### src/rtl/cnn_tile_scheduler.sv
// Loop-nest sequencer for the tiled conv engine: one start pulse walks to/ti/row/col/ki/kj and issues one step per handshake.
// Optional build macro CNN_SCHED_PERF_EN adds stall and step performance counters.
module cnn_tile_scheduler #(
    parameter int N_p  = 4,
    parameter int M_p  = 4,
    parameter int K_p  = 2,
    parameter int R_p  = 4,
    parameter int C_p  = 4,
    parameter int S_p  = 1,
    parameter int Tn_p = 2,
    parameter int Tm_p = 2
) (
    input  logic                              clk_i,
    input  logic                              reset_i,
    input  logic                              valid_i,
    output logic                              busy_o,
    output logic                              done_o,
    output logic                              step_v_o,
    input  logic                              step_ready_i,
    output logic [$clog2(M_p):0]              tm_base_o,
    output logic [$clog2(N_p):0]              tn_base_o,
    output logic [$clog2(Tm_p):0]             tm_cnt_o,
    output logic [$clog2(Tn_p):0]             tn_cnt_o,
    output logic [$clog2(R_p):0]              row_o,
    output logic [$clog2(C_p):0]              col_o,
    output logic [$clog2(K_p):0]              ki_o,
    output logic [$clog2(K_p):0]              kj_o,
    output logic [$clog2(R_p*S_p+K_p):0]      in_row_o,
    output logic [$clog2(C_p*S_p+K_p):0]      in_col_o,
    output logic                              first_o,
    output logic                              last_o,
`ifdef CNN_SCHED_PERF_EN
    output logic [31:0]                       stall_cnt_o,
    output logic [31:0]                       step_cnt_o,
`endif
    output logic [1:0]                        state_o
);

    localparam int TMB_W = $clog2(M_p) + 1;
    localparam int TNB_W = $clog2(N_p) + 1;
    localparam int TMC_W = $clog2(Tm_p) + 1;
    localparam int TNC_W = $clog2(Tn_p) + 1;
    localparam int RW    = $clog2(R_p) + 1;
    localparam int CW    = $clog2(C_p) + 1;
    localparam int KW    = $clog2(K_p) + 1;
    localparam int IRW   = $clog2(R_p*S_p+K_p) + 1;
    localparam int ICW   = $clog2(C_p*S_p+K_p) + 1;

    typedef enum logic [1:0] {IDLE = 2'd0, RUN = 2'd1, DONE = 2'd2} state_t;

    state_t             state_q;
    logic [TMB_W-1:0]   tm_base_q;
    logic [TNB_W-1:0]   tn_base_q;
    logic [RW-1:0]      row_q;
    logic [CW-1:0]      col_q;
    logic [KW-1:0]      ki_q;
    logic [KW-1:0]      kj_q;
    logic               kj_last, ki_last, col_last, row_last, tn_last, tm_last;
    logic [31:0]        tm_rem, tn_rem;

    assign kj_last  = (kj_q  == KW'(K_p - 1));
    assign ki_last  = (ki_q  == KW'(K_p - 1));
    assign col_last = (col_q == CW'(C_p - 1));
    assign row_last = (row_q == RW'(R_p - 1));
    assign tn_last  = (32'(tn_base_q) + Tn_p >= N_p);
    assign tm_last  = (32'(tm_base_q) + Tm_p >= M_p);
    assign tm_rem   = M_p - 32'(tm_base_q);
    assign tn_rem   = N_p - 32'(tn_base_q);

    // Step handshake: a step transfers on a rising clk_i edge where step_v_o && step_ready_i;
    // while step_v_o is high and step_ready_i is low, every step field holds its value.
    always_ff @(posedge clk_i) begin
        if (reset_i) begin
            state_q   <= IDLE;
            tm_base_q <= '0;
            tn_base_q <= '0;
            row_q     <= '0;
            col_q     <= '0;
            ki_q      <= '0;
            kj_q      <= '0;
        end else begin
            case (state_q)
                IDLE: begin
                    if (valid_i) begin
                        tm_base_q <= '0;
                        tn_base_q <= '0;
                        row_q     <= '0;
                        col_q     <= '0;
                        ki_q      <= '0;
                        kj_q      <= '0;
                        state_q   <= RUN;
                    end
                end
                RUN: begin
                    if (step_ready_i) begin
                        if (!kj_last) kj_q <= kj_q + 1'b1;
                        else begin
                            kj_q <= '0;
                            if (!ki_last) ki_q <= ki_q + 1'b1;
                            else begin
                                ki_q <= '0;
                                if (!col_last) col_q <= col_q + 1'b1;
                                else begin
                                    col_q <= '0;
                                    if (!row_last) row_q <= row_q + 1'b1;
                                    else begin
                                        row_q <= '0;
                                        if (!tn_last) tn_base_q <= tn_base_q + TNB_W'(Tn_p);
                                        else begin
                                            tn_base_q <= '0;
                                            if (!tm_last) tm_base_q <= tm_base_q + TMB_W'(Tm_p);
                                            else begin
                                                tm_base_q <= '0;
                                                state_q   <= DONE;
                                            end
                                        end
                                    end
                                end
                            end
                        end
                    end
                end
                DONE:    state_q <= IDLE;
                default: state_q <= IDLE;
            endcase
        end
    end

    assign busy_o   = (state_q != IDLE);
    assign done_o   = (state_q == DONE);
    assign step_v_o = (state_q == RUN);
    assign state_o  = state_q;

    // Step fields are forced to zero outside RUN so idle and reset present an all-zero bus.
    always_comb begin
        tm_base_o = '0;
        tn_base_o = '0;
        tm_cnt_o  = '0;
        tn_cnt_o  = '0;
        row_o     = '0;
        col_o     = '0;
        ki_o      = '0;
        kj_o      = '0;
        in_row_o  = '0;
        in_col_o  = '0;
        first_o   = 1'b0;
        last_o    = 1'b0;
        if (state_q == RUN) begin
            tm_base_o = tm_base_q;
            tn_base_o = tn_base_q;
            tm_cnt_o  = (tm_rem < Tm_p) ? TMC_W'(tm_rem) : TMC_W'(Tm_p);
            tn_cnt_o  = (tn_rem < Tn_p) ? TNC_W'(tn_rem) : TNC_W'(Tn_p);
            row_o     = row_q;
            col_o     = col_q;
            ki_o      = ki_q;
            kj_o      = kj_q;
            in_row_o  = IRW'(32'(row_q) * S_p + 32'(ki_q));
            in_col_o  = ICW'(32'(col_q) * S_p + 32'(kj_q));
            first_o   = (tn_base_q == '0) && (ki_q == '0) && (kj_q == '0);
            last_o    = tn_last && ki_last && kj_last;
        end
    end

`ifdef CNN_SCHED_PERF_EN
    always_ff @(posedge clk_i) begin
        if (reset_i) begin
            stall_cnt_o <= '0;
            step_cnt_o  <= '0;
        end else if (state_q == IDLE && valid_i) begin
            stall_cnt_o <= '0;
            step_cnt_o  <= '0;
        end else if (state_q == RUN) begin
            if (step_ready_i) begin
                if (step_cnt_o != '1) step_cnt_o <= step_cnt_o + 1'b1;
            end else begin
                if (stall_cnt_o != '1) stall_cnt_o <= stall_cnt_o + 1'b1;
            end
        end
    end
`endif

endmodule

### config.mk
export PLATFORM = ihp-sg13g2
export DESIGN_NAME = cnn_tile_scheduler
export DESIGN_NICKNAME = d
export VERILOG_FILES = /design/src/rtl/cnn_tile_scheduler.sv
export SDC_FILE = /design/constraint.sdc
export NUM_CORES = 1
export LEC_CHECK = 0
export ABC_AREA = 0
export BUFFER_PORTS_ARGS = -buffer_cell sg13g2_buf_2
export CAP_MARGIN = 30
export CORE_UTILIZATION = 25
export DETAILED_ROUTE_END_ITERATION = 12
export SYNTH_ARGS = -nofsm -noshare
export SYNTH_HDL_FRONTEND = slang
export SYNTH_SLANG_ARGS = --single-unit
### constraint.sdc
create_clock -name clk_i -period 2.78 [get_ports clk_i]
set_input_delay 0.556 -clock clk_i [delete_from_list [all_inputs] [get_ports clk_i]]
set_output_delay 0.556 -clock clk_i [all_outputs]
set_load 0.01 [all_outputs]
## Word level (Yosys, flattened, before mapping)

Index checks and enable logic that the tools add are counted.

- $add $sub $neg: 12
- Reduce and logical (&&, ||, !) cells: 17
- Magnitude comparators: 4
- Equality and inequality tests: 14
- Mux-type cells: 58

Operators with widths:

| operator | number |
|---|---|
| $mux 3 | 27 |
| $lt 32x2->1 const B | 2 |
| $mux 2 | 20 |
| $pmux 3 s2 | 4 |
| $reduce_and 8->1 | 2 |
| $ne 2x1->1 const B | 7 |
| $pmux 2 s2 | 3 |
| $add 3x2->4 | 2 |
| $add 3x2->4 const B | 2 |
| $ge 4x3->1 const B | 2 |
| $mux 4 | 2 |
| $sub 3x3->4 const A | 2 |
| $reduce_and 7->1 | 1 |
| $add 3x1->3 const B | 2 |
| $add 3x2->3 const B | 2 |
| $eq 2x1->1 const B | 3 |
| $eq 3x2->1 const B | 2 |
| $logic_not 2->1 | 3 |
| $reduce_and 6->1 | 1 |
| $reduce_and 5->1 | 1 |
| $add 2x1->2 const B | 2 |
| $logic_and 1x1->1 | 4 |
| $reduce_and 4->1 | 1 |
| $reduce_bool 2->1 | 2 |
| other kinds (5) | 6 |

- Logic and storage cells: 112
- Output and inout bits: 35
- Flip-flop bits (word level): 18
- Input bits: 4

## Depth between registers and ports, before layout

Gate-level depths: netlist of the first run.

- Depth after elaboration: 10
- Depth in mapped cells: 7
- Depth with buffers taken out: 6

## Least setup slack after synthesis of the first run

OpenSTA, ideal clock, no wires.

- Path kind: register to output
- Start: register state_q[0] (netlist: state_o[0])
- End: output port in_col_o[3]
- Data arrival time: 0.755 ns
- Data required time: 2.224 ns
- Stages on the path, launching flop included: 6
- Setup slack: 1.469 ns
- Cells stage by stage: dfrbpq_1 > buf_2 > nand2b_2 > buf_2 > nor2_1 > nor2b_1

- Longest elaborated chain between the ends: 2

Ends and longest elaborated chain:

| what | RTL line | text |
|---|---|---|
| start, declared | 51 | `state_t state_q;` |
| start signal, assigned | 74 | `state_q <= IDLE;` |
| start signal, assigned | 91 | `state_q <= RUN;` |
| start signal, assigned | 114 | `state_q <= DONE;` |
| $eq 2x1->1 | 148 | `if (state_q == RUN) begin` |
| $mux 4 | 148 |  |
| end, declared | 29 | `output logic [$clog2(C_p*S_p+K_p):0] in_col_o,` |

No other way between the ends.

## Worst setup path in the final report of the first run

- Start: register state_q[1] (netlist: state_o[1])
- End: output port in_col_o[3]

Same word-level chain as after synthesis.

==> reports/summary.log, run 1 <==
[status] run status completed
[critical_path] CP endpoint kind output port
[timing] actual transition at the worst max-transition pin 0.327 ns
[routing] routed vias/inst 5.21
[global_routing] antenna violations before repair 0
[timing] number of max-fanout violations in the final report 0
[global_routing] global-route total usage across every layer 3.89%
[clocking] number of setup buffers added after CTS 0
[floorplanning] Die Area 15,100 um2
[global_routing] wire length of the first global-routing pass 6.85 mm
[global_routing] pin count of the biggest net entering global routing 9
[timing] highest attainable clock frequency 572 MHz
[floorplanning] vertical die dimension 123 um
[synthesis] Synth Instances 149
[floorplanning] number of well-tap cells placed 0
[timing] number of failing hold endpoints at the final stage 0
[timing] total count of max-transition violations in the final report 0
[place] port buffer count 32
[global_routing] vias in the first global route 1,098
[routing] wl on Metal2 2.09 mm
[place] weighted congestion at the end of routability-driven global placement 0.510
[floorplanning] total core area 7260 um2
[finish] most common cell after layout, fill and taps aside sg13g2_buf_2
[pwr] Leak 309 nW
[clocking] largest buffer count on any clock path 2
[flow_run] number of max-cap violations 0
[critical_path] arrival time at the worst endpoint 1.19 ns
[finish] Nets 203
[synthesis] Seq/Total Area, Yosys 35.5%
[pwr] worst supply voltage drop on vdd 1030 uV
[routing] number of detailed-route iterations in the first pass 4
[synthesis] total number of yosys warnings 1
[clocking] clock transition time at the flip-flop clock pins of the worst setup and hold paths 0.05 ns
[finish] area grow syn2layout 20.6%
[finish] leading cell types in the layout, fill and taps excluded sg13g2_buf_2 (32), sg13g2_nor2_1 (22), sg13g2_dfrbpq_1 (14), sg13g2_tiehi (14), sg13g2_inv_1 (12)
[global_routing] global route overflow 0
[routing] remaining routing DRC violations 0
[synthesis] flops & latches, synth 14
[routing] detailed-route wire length per cell 20.7 um
[clocking] clock root cell sg13g2_buf_4
[clocking] count of H-tree levels built during CTS 1
[clocking] clock latency on the worst-skew pair 0.18 ns
[routing] length of routed Metal4 wiring 35 um
[timing] number of setup violations in the final report 0
[clocking] number of CTS-inserted buffers 3
[pwr] total power draw 406 uW
[floorplanning] width of the chip 123 um
[synthesis] largest cells by area after synthesis sg13g2_dfrbpq_1 (35%), sg13g2_nor2_1 (8.3%), sg13g2_xnor2_1 (6.0%)
[routing] antenna violation net count after detailed routing 0
[synthesis] total standard cell area after synthesis 1930 um2
[synthesis] area fraction of the dominant cell type after synthesis 35.5%
[timing] setup repair after global routing missed its margin false
[critical_path] CP Launch Type flop
[clocking] CTS tree built
[finish] layout cell share with drive strength beyond 1 20.8%
[floorplanning] initial core utilization 26.6%
[critical_path] category of the critical setup timing path flop to output port
[place] post-detail-place hpwl 3.37 mm
[timing] worst rel slew slack 87.0%
[synthesis] library cells used by synthesis 31
[worst_hold_path] worst min path class flop to flop
[critical_path] CP Max Fanout 8
[floorplanning] number of top-level design ports 39
[routing] length of routed Metal3 wiring 1.96 mm
[pwr] total power density per cell area 174 nW/um2
[synthesis] Mapped Avg Cell Area 13.0 um2
[finish] number of antenna diodes 0
[routing] total number of vias 1,026
[timing] final clock period utilization by the worst path 62.9%
[floorplanning] Cell Rows 22
[clocking] clk sinks 14
[routing] number of DRC markers after the initial detailed-route iteration 57
[timing] setup TNS 0 ns
[critical_path] critical path data required time 2.22 ns
[timing] Layout Skew 0.00449 ns
[clocking] Post-CTS Resized 0
[routing] Final Routed Wirelength 4.08 mm
[timing] final critical delay including setup and external delays 1.75 ns
[clocking] hold bufs inserted after CTS 0
[synthesis] area leader, netlist sg13g2_dfrbpq_1
-- kinds of logic after synthesis --
| family | after synthesis | share of synthesized area (%) |
|---|---|---|
| DFF | 14 | 35.5 |
| AOI/OAI and AO/OA | 20 | 9.66 |
| and+or+nand+nor | 78 | 37.1 |
| xor gates and xnor gates | 8 | 6.00 |
| other | 2 | 0.750 |
| buffers and inverters | 26 | 10.1 |
| muxes | 1 | 0.938 |
-- final timing paths --
| check | slack [ns] | endpoint | cells past startpoint | startpoint |
|---|---|---|---|---|
| worst max-delay path | 1.03 | in_col_o[3] | 6 | state_o[1]$_SDFFE_PP0P_ |
| worst min-delay path | 0.34 | col_q[2]$_SDFFE_PP0P_ | 2 | col_q[2]$_SDFFE_PP0P_ |
| worst max register to register | 1.40 | tm_base_q[1]$_SDFFE_PP0P_ | 7 | state_o[1]$_SDFFE_PP0P_ |
| worst min register to register | 0.34 | col_q[2]$_SDFFE_PP0P_ | 2 | col_q[2]$_SDFFE_PP0P_ |
-- synthesized netlist by cell type --
master,number
sg13g2_buf_2,3
sg13g2_nand2_1,10
sg13g2_xnor2_1,8
sg13g2_nand4_1,1
sg13g2_nor3_1,5
sg13g2_mux2_1,1
sg13g2_tiehi,1
sg13g2_nor2_1,22
sg13g2_a21oi_1,8
sg13g2_buf_4,1
sg13g2_inv_1,12
sg13g2_a22oi_1,1
sg13g2_tielo,1
sg13g2_nor2b_1,5
sg13g2_and4_1,1
sg13g2_nand2_2,1
sg13g2_and2_1,7
sg13g2_or2_2,2
sg13g2_a21o_1,1
sg13g2_nand3_1,9
sg13g2_or3_1,2
sg13g2_buf_1,9
sg13g2_dfrbpq_1,14
sg13g2_nand3b_1,4
sg13g2_nand2b_1,3
sg13g2_buf_8,1
sg13g2_nor4_2,2
sg13g2_nand2b_2,1
sg13g2_or2_1,2
sg13g2_nor4_1,1
sg13g2_o21ai_1,10
-- power by group --
group          internal, mW  switching (mW)  total (mW)
combinational        0.0161          0.0290      0.0451
sequential            0.274         0.00289       0.277
clock                0.0399          0.0439      0.0841
-- per-layer routing --
metal	global-route usage [%]	vias to the layer above	share of wire [%]
Metal1	-	569	-
Metal2	9.55	450	51
Metal3	6.38	7	48
Metal4	0	0	0.86
Metal5	0	-	0
-- registers in the layout, summed over array words and instances, names as in the netlist --
register   flops
kj_q           2
ki_q           2
state_o        2
tn_base_q      1
tm_base_q      1
col_q          3
row_q          3
-- stage by stage --
step	instances	utilization (%)	worst slack [ns]	instance area, um2	hold WS [ns]
after floorplan	167	-	1.47	2060	0.295
after global placement	194	31.5	1.28	2290	0.326
after detailed placement	194	31.5	1.23	2290	0.329
after CTS	197	32.1	1.02	2330	0.344
after global routing	197	32.1	0.911	2330	0.370
final	197	32.1	1.03	2330	0.342
-- critical path: stages (launching register included) --
cell and delay [ns]:
sg13g2_dfrbpq_1 0.24, sg13g2_nand2b_2 0.14, sg13g2_buf_1 0.16, sg13g2_buf_1 0.16, sg13g2_nor2_1 0.09, sg13g2_nor2b_1 0.12
sg13g2_buf_2 0.09
-- final cells by class --
cell class | count | area (um2)
inverters | 12 | 65.3
flip-flops and latches | 14 | 686
tie cells | 20 | 145
clock buffers | 3 | 43.5
repair buffers | 41 | 356
multi-input cells | 107 | 1040
fillers | 524 | 4930
Note: power is estimated with default switching activity, not from simulation.
==> inputs of run 2 (changes only) <==
--- a/config.mk
+++ b/config.mk
@@ -5,7 +5,7 @@
 export SDC_FILE = /design/constraint.sdc
 export NUM_CORES = 1
 export LEC_CHECK = 0
-export ABC_AREA = 0
+export ABC_AREA = 1
 export BUFFER_PORTS_ARGS = -buffer_cell sg13g2_buf_2
 export CAP_MARGIN = 30
 export CORE_UTILIZATION = 25
==> constraint.sdc (replaced) <==
create_clock -name clk_i -period 1.55 [get_ports clk_i]
set_input_delay 0.31 -clock clk_i [delete_from_list [all_inputs] [get_ports clk_i]]
set_output_delay 0.31 -clock clk_i [all_outputs]
set_load 0.01 [all_outputs]
==> reports/summary.log, run 2 <==
[status] run status completed
[synthesis] flops & latches, synth 14
[pwr] total power density per cell area 366 nW/um2
[critical_path] worst stage delay on the critical path 0.28 ns
[floorplanning] width of the chip 121 um
[critical_path] critical path data required time 1.24 ns
[synthesis] Mapped Avg Cell Area 12.0 um2
[routing] number of detailed-route iterations in the first pass 4
[synthesis] area share of and/or/nand/nor cells after synthesis 35.1%
[critical_path] CP endpoint kind output port
[synthesis] total number of yosys warnings 1
[pwr] worst supply voltage drop on vdd 1070 uV
[floorplanning] total core area 7070 um2
[synthesis] largest cells by area after synthesis sg13g2_dfrbpq_1 (37%), sg13g2_nor2_1 (15%), sg13g2_nand2_1 (7.5%)
[clocking] clock root cell sg13g2_buf_4
[synthesis] area fraction of the dominant cell type after synthesis 37.5%
[critical_path] cell type of the slowest stage on the worst timing path sg13g2_dfrbpq_1
[clocking] number of CTS-inserted buffers 3
[critical_path] cells along the critical path nand2_2 -> buf_1 -> nor2_1 -> nor2_1 -> nor2_1 -> buf_2
[finish] number of antenna diodes 0
[routing] remaining routing DRC violations 0
[floorplanning] initial core utilization 25.9%
[synthesis] cell with the most instances after synthesis sg13g2_nor2_1
[routing] number of DRC markers after the initial detailed-route iteration 31
[synthesis] area leader, netlist sg13g2_dfrbpq_1
[floorplanning] vertical die dimension 121 um
[timing] setup repair after global routing missed its margin false
[finish] number of cells in the finished layout apart from fillers 201
[place] weighted congestion at the end of routability-driven global placement 0.445
[timing] Layout Skew 0.00424 ns
[critical_path] CP Launch Type flop
[clocking] number of setup buffers added after CTS 0
[routing] antenna violation net count after detailed routing 0
[timing] actual transition at the worst max-transition pin 0.171 ns
[clocking] Post-CTS Resized 0
[pwr] total power draw 815 uW
[clocking] clock transition time at the flip-flop clock pins of the worst setup and hold paths 0.05 ns
[worst_hold_path] worst min path class input pin to flop
[timing] number of max-fanout violations in the final report 0
[global_routing] antenna violations before repair 0
[synthesis] Most used DFF post-synth sg13g2_dfrbpq_1
[floorplanning] number of top-level design ports 39
[place] Post-Place Cells 198
[place] port buffer count 32
[timing] final critical delay including setup and external delays 1.41 ns
[clocking] clock latency on the worst-skew pair 0.17 ns
[critical_path] category of the critical setup timing path flop to output port
[clocking] count of H-tree levels built during CTS 1
[routing] detailed-route wire length per cell 19.2 um
[finish] area grow syn2layout 21.5%
[synthesis] main combinational cell family by area after synthesis simple AND/OR/NAND/NOR gates
[clocking] largest buffer count on any clock path 2
[global_routing] pin count of the biggest net entering global routing 9
[place] post-detail-place hpwl 3.29 mm
[global_routing] wire length of the first global-routing pass 6.13 mm
[clocking] hold bufs inserted after CTS 0
[finish] Largest regs col_q: 3 flops, row_q: 3 flops
[critical_path] family with the most delay on the worst path simple AND/OR/NAND/NOR gates
[synthesis] xor and xnor area share after synthesis 1.59%
[finish] leading cell types in the layout, fill and taps excluded sg13g2_nor2_1 (37), sg13g2_buf_2 (32), sg13g2_inv_1 (20), sg13g2_nand2_1 (19)
[finish] Nets 207
[global_routing] vias in the first global route 1,015
[synthesis] total standard cell area after synthesis 1830 um2
[critical_path] arrival time at the worst endpoint 1.10 ns
[timing] highest attainable clock frequency 709 MHz
[synthesis] Seq/Total Area, Yosys 37.5%
[clocking] clk sinks 14
[floorplanning] Die Area 14,500 um2
[timing] total count of max-transition violations in the final report 0
[finish] most common cell after layout, fill and taps aside sg13g2_nor2_1
[synthesis] library cells used by synthesis 25
[synthesis] commonest cells in the netlist sg13g2_nor2_1 (37), sg13g2_inv_1 (20), sg13g2_nand2_1 (19)
[synthesis] Synth Instances 153
[floorplanning] number of well-tap cells placed 0
[synthesis] compound-gate portion of the synthesized area 12.1%
[critical_path] most used cell, CP sg13g2_nor2_1
[floorplanning] Cell Rows 22
[critical_path] WP buf/inv 2
[clocking] CTS tree built
[timing] final clock period utilization by the worst path 91.0%
[timing] worst rel slew slack 93.2%
[flow_run] number of max-cap violations 0
[timing] setup TNS 0 ns
[synthesis] multiplexer fraction of the synthesized cell area 0%
[critical_path] CP Max Fanout 8
[routing] Final Routed Wirelength 3.86 mm
[routing] total number of vias 986
[pwr] Leak 302 nW
[finish] layout cell share with drive strength beyond 1 22.4%
[routing] routed vias/inst 4.91
[timing] number of setup violations in the final report 0
[global_routing] global route overflow 0
[timing] number of failing hold endpoints at the final stage 0
[global_routing] global-route total usage across every layer 3.78%
-- run 2: worst paths after layout --
kind                            slack (ns)               endpoint                     from  cells after the start
worst min register to register        0.31  col_q[2]$_SDFFE_PP0P_    col_q[2]$_SDFFE_PP0P_                      2
worst min-delay path                  0.31  col_q[0]$_SDFFE_PP0P_                  reset_i                      2
worst max-delay path                  0.14            in_row_o[0]  state_o[0]$_SDFFE_PP0P_                      6
worst max register to register        0.37  row_q[2]$_SDFFE_PP0P_  state_o[0]$_SDFFE_PP0P_                      9
-- run 2: worst register-to-register path: cells and delay by family (launching register included) --
| kind | cells | stage delay (ns) |
|---|---|---|
| AO/OA/AOI/OAI | 1 | 0.05 |
| AND/OR/NAND/NOR | 6 | 0.50 |
| flip-flops | 1 | 0.28 |
| buffers and inverters | 2 | 0.24 |
-- run 2: where the power goes --
| group | total, mW | internal (mW) | switching [mW] |
|---|---|---|---|
| sequential | 0.527 | 0.513 | 0.0138 |
| combinational | 0.146 | 0.0524 | 0.0934 |
| clock | 0.142 | 0.0714 | 0.0705 |
| total | 0.815 | 0.637 | 0.178 |
-- run 2: area by class of cell --
class | instances | area, um2
timing repair buffer | 36 | 319
clock buffer | 3 | 43.5
tie | 20 | 145
fill | 521 | 4840
sequential | 14 | 686
inverter | 23 | 138
multi-input combinational | 105 | 893
-- run 2: logic make-up (layout without fill, tap and decap cells) --
family                 after synthesis  count (layout)
other                                2              20
XOR/XNOR                             2               2
buffers and inverters               32              62
AO/OA/AOI/OAI                       24              24
AND/OR/NAND/NOR                     79              79
flip-flops                          14              14
-- run 2: layer usage --
metal   vias to the layer above  wire [um]  global-route usage [%]
Metal1                      552          -                       -
Metal2                      422       2360                    10.5
Metal3                       12       1430                    5.15
Metal4                        0         64                  0.0990
Metal5                        -          0                       0
-- run 2: through the flow --
stage	util (%)	setup slack, ns	instance area, um2	hold slack, ns
floorplan	-	0.392	1960	0.272
global placement	30.9	0.357	2180	0.288
detailed placement	30.9	0.347	2180	0.296
CTS	31.5	0.130	2220	0.304
global route	31.5	0.0117	2220	0.312
finish	31.5	0.140	2220	0.307
==> inputs of run 3 (changes only) <==
--- a/config.mk
+++ b/config.mk
@@ -8,8 +8,11 @@
 export ABC_AREA = 1
 export BUFFER_PORTS_ARGS = -buffer_cell sg13g2_buf_2
 export CAP_MARGIN = 30
+export CORE_ASPECT_RATIO = 1.4
 export CORE_UTILIZATION = 25
+export CTS_CLUSTER_DIAMETER = 100
 export DETAILED_ROUTE_END_ITERATION = 12
+export SKIP_LAST_GASP = 1
 export SYNTH_ARGS = -nofsm -noshare
 export SYNTH_HDL_FRONTEND = slang
 export SYNTH_SLANG_ARGS = --single-unit
==> reports/summary.log, run 3 (same netlist as run 2, synthesis figures left out) <==
[clocking] clock transition time at the flip-flop clock pins of the worst setup and hold paths 0.05 ns
[critical_path] destination of the worst register-to-register timing path tm_base_q[1]$_SDFFE_PP0P_
[timing] setup repair after global routing missed its margin false
[critical_path] CP Max Fanout 8
[critical_path] critical path data required time 1.24 ns
[timing] number of setup violations in the final report 0
[critical_path] CP Launch Type flop
[routing] detailed-route wire length per cell 19.8 um
[finish] number of antenna diodes 0
[pwr] switching power 182 uW
[place] instance area after placement 2170 um2
[place] port buffer count 32
[floorplanning] total core area 7080 um2
[routing] total number of vias 957
[status] run status completed
[pwr] proportion of power drawn by flip-flops and latches 64.4%
[pwr] clock share of power 18.3%
[clocking] hold bufs inserted after CTS 0
[finish] area of all sequential standard cells 688 um2
[clocking] count of H-tree levels built during CTS 1
[place] weighted congestion at the end of routability-driven global placement 0.496
[global_routing] vias in the first global route 964
[worst_hold_path] hold path endpoint col_q[0]$_SDFFE_PP0P_
[critical_path] Reg2Reg Launch Point state_o[1]$_SDFFE_PP0P_
[clocking] clock latency on the worst-skew pair 0.18 ns
[critical_path] reg2reg setup slack 0.35 ns
[timing] final critical delay including setup and external delays 1.42 ns
[critical_path] category of the critical setup timing path flop to output port
[clocking] largest buffer count on any clock path 2
[critical_path] CP endpoint kind output port
[timing] setup TNS 0 ns
[finish] final non-filler cell area 2220 um2
[flow_run] number of max-cap violations 0
[floorplanning] number of top-level design ports 39
[floorplanning] Die Area 14,600 um2
[routing] number of DRC markers after the initial detailed-route iteration 46
[routing] antenna violation net count after detailed routing 0
[worst_hold_path] worst min path class input pin to flop
[timing] total count of max-transition violations in the final report 0
[floorplanning] Cell Rows 26
[timing] worst rel slew slack 93.5%
[worst_hold_path] startpoint of the worst hold path reset_i
[clocking] CTS tree built
[routing] remaining routing DRC violations 0
[timing] highest attainable clock frequency 704 MHz
[routing] number of detailed-route iterations in the first pass 3
[timing] Layout Skew 0.000556 ns
[floorplanning] width of the chip 107 um
[floorplanning] initial core utilization 25.9%
[global_routing] antenna violations before repair 0
[timing] number of failing hold endpoints at the final stage 0
[clocking] number of CTS-inserted buffers 3
[finish] Largest regs col_q: 3 flops, row_q: 3 flops
[pwr] total power density per cell area 369 nW/um2
[clocking] clk sinks 14
[finish] fill count 527
[pwr] total power draw 819 uW
[finish] layout cell share with drive strength beyond 1 23.0%
[worst_hold_path] Min-Delay Path Depth 2
[finish] area of combinational cells with multiple inputs 893 um2
[place] post-detail-place hpwl 3.35 mm
[floorplanning] number of well-tap cells placed 0
[global_routing] global-route total usage across every layer 3.90%
[timing] Worst Hold Slack 0.310 ns
[pwr] worst supply voltage drop on vdd 2480 uV
[finish] Nets 206
[finish] leading cell types in the layout, fill and taps excluded sg13g2_nor2_1 (37), sg13g2_buf_2 (32), sg13g2_inv_1 (20), sg13g2_nand2_1 (19), sg13g2_tiehi (14)
[timing] final clock period utilization by the worst path 91.7%
[global_routing] global route overflow 0
[clocking] clock root cell sg13g2_buf_4
[pwr] Leak 302 nW
[timing] actual transition at the worst max-transition pin 0.164 ns
[global_routing] pin count of the biggest net entering global routing 9
[finish] area grow syn2layout 21.2%
[timing] number of max-fanout violations in the final report 0
[pwr] P_int 637 uW
[critical_path] arrival time at the worst endpoint 1.11 ns
[finish] most common cell after layout, fill and taps aside sg13g2_nor2_1
[routing] Final Routed Wirelength 3.96 mm
[critical_path] FF-to-FF path depth 8
[global_routing] wire length of the first global-routing pass 6.03 mm
[pwr] combinational share of power 17.4%
[clocking] number of setup buffers added after CTS 0
[pwr] switch share 22.2%
[routing] routed vias/inst 4.79
[floorplanning] vertical die dimension 136 um
==> run 3: changes by cell type in the layout (fill, tap and decap cells not counted) <==
cell	delta
sg13g2_dfrbpq_2	+1
sg13g2_buf_1	-1
sg13g2_dfrbpq_1	-1
==> run 3: worst max-delay path by stage <==
| stage | from | end | slack [ns] | cells after the start |
|---|---|---|---|---|
| 2_1_floorplan | state_o[0]$_SDFFE_PP0P_ | last_o | 0.39 | 5 |
| 3_3_place_gp | state_o[0]$_SDFFE_PP0P_ | first_o | 0.28 | 5 |
| 3_5_place_dp | state_o[0]$_SDFFE_PP0P_ | first_o | 0.27 | 5 |
| 4_1_cts | state_o[0]$_SDFFE_PP0P_ | first_o | 0.06 | 5 |
| 5_1_grt | state_o[1]$_SDFFE_PP0P_ | first_o | 0.004 | 6 |
| 6_report | state_o[1]$_SDFFE_PP0P_ | first_o | 0.13 | 6 |
==> run 3: final cells by class <==
| type | instances | share of cell area, % |
|---|---|---|
| tie cells | 20 | 6.54 |
| inverters | 23 | 6.21 |
| clock buffers | 3 | 1.96 |
| repair buffers | 35 | 14.1 |
| multi-input cells | 105 | 40.2 |
| flip-flops and latches | 14 | 31.0 |
==> run 3: power by group through the flow <==
stage / Clock, mW / Combinational (mW) / Sequential, mW
after floorplan: 0 / 0.109 / 0.530
after global placement: 0 / 0.143 / 0.534
after detailed placement: 0 / 0.143 / 0.534
after CTS: 0.157 / 0.144 / 0.526
after global routing: 0.172 / 0.162 / 0.528
final: 0.150 / 0.142 / 0.527
==> run 3: critical path, stage by stage, from the launching register on <==
cell	delay, ns
sg13g2_dfrbpq_1	0.25
sg13g2_inv_4	0.05
sg13g2_nand2_2	0.11
sg13g2_buf_1	0.16
sg13g2_nor2_1	0.10
sg13g2_and4_1	0.17
sg13g2_buf_2	0.09
==> run 3: what timing repair did <==
item,CTS,global route
endpoints found under the hold margin,0,0
setup endpoints to repair,0,3
gates resized for setup,0,1
==> run 3: metrics by stage <==
stage / util, % / worst slack (ns) / cells
detailed placement: 30.7 / 0.271 / 197
global placement: 30.7 / 0.280 / 197
global route: 31.4 / 0.00393 / 200
floorplan: - / 0.392 / 171
finish: 31.4 / 0.129 / 200
CTS: 31.3 / 0.0589 / 200
==> run 3: layer usage <==
metal | wire [um] | track usage (%) | up-vias
Metal5 | 0 | 0 | -
Metal4 | 21 | 0 | 0
Metal3 | 1640 | 5.57 | 6
Metal2 | 2290 | 10.6 | 401
Metal1 | - | - | 550
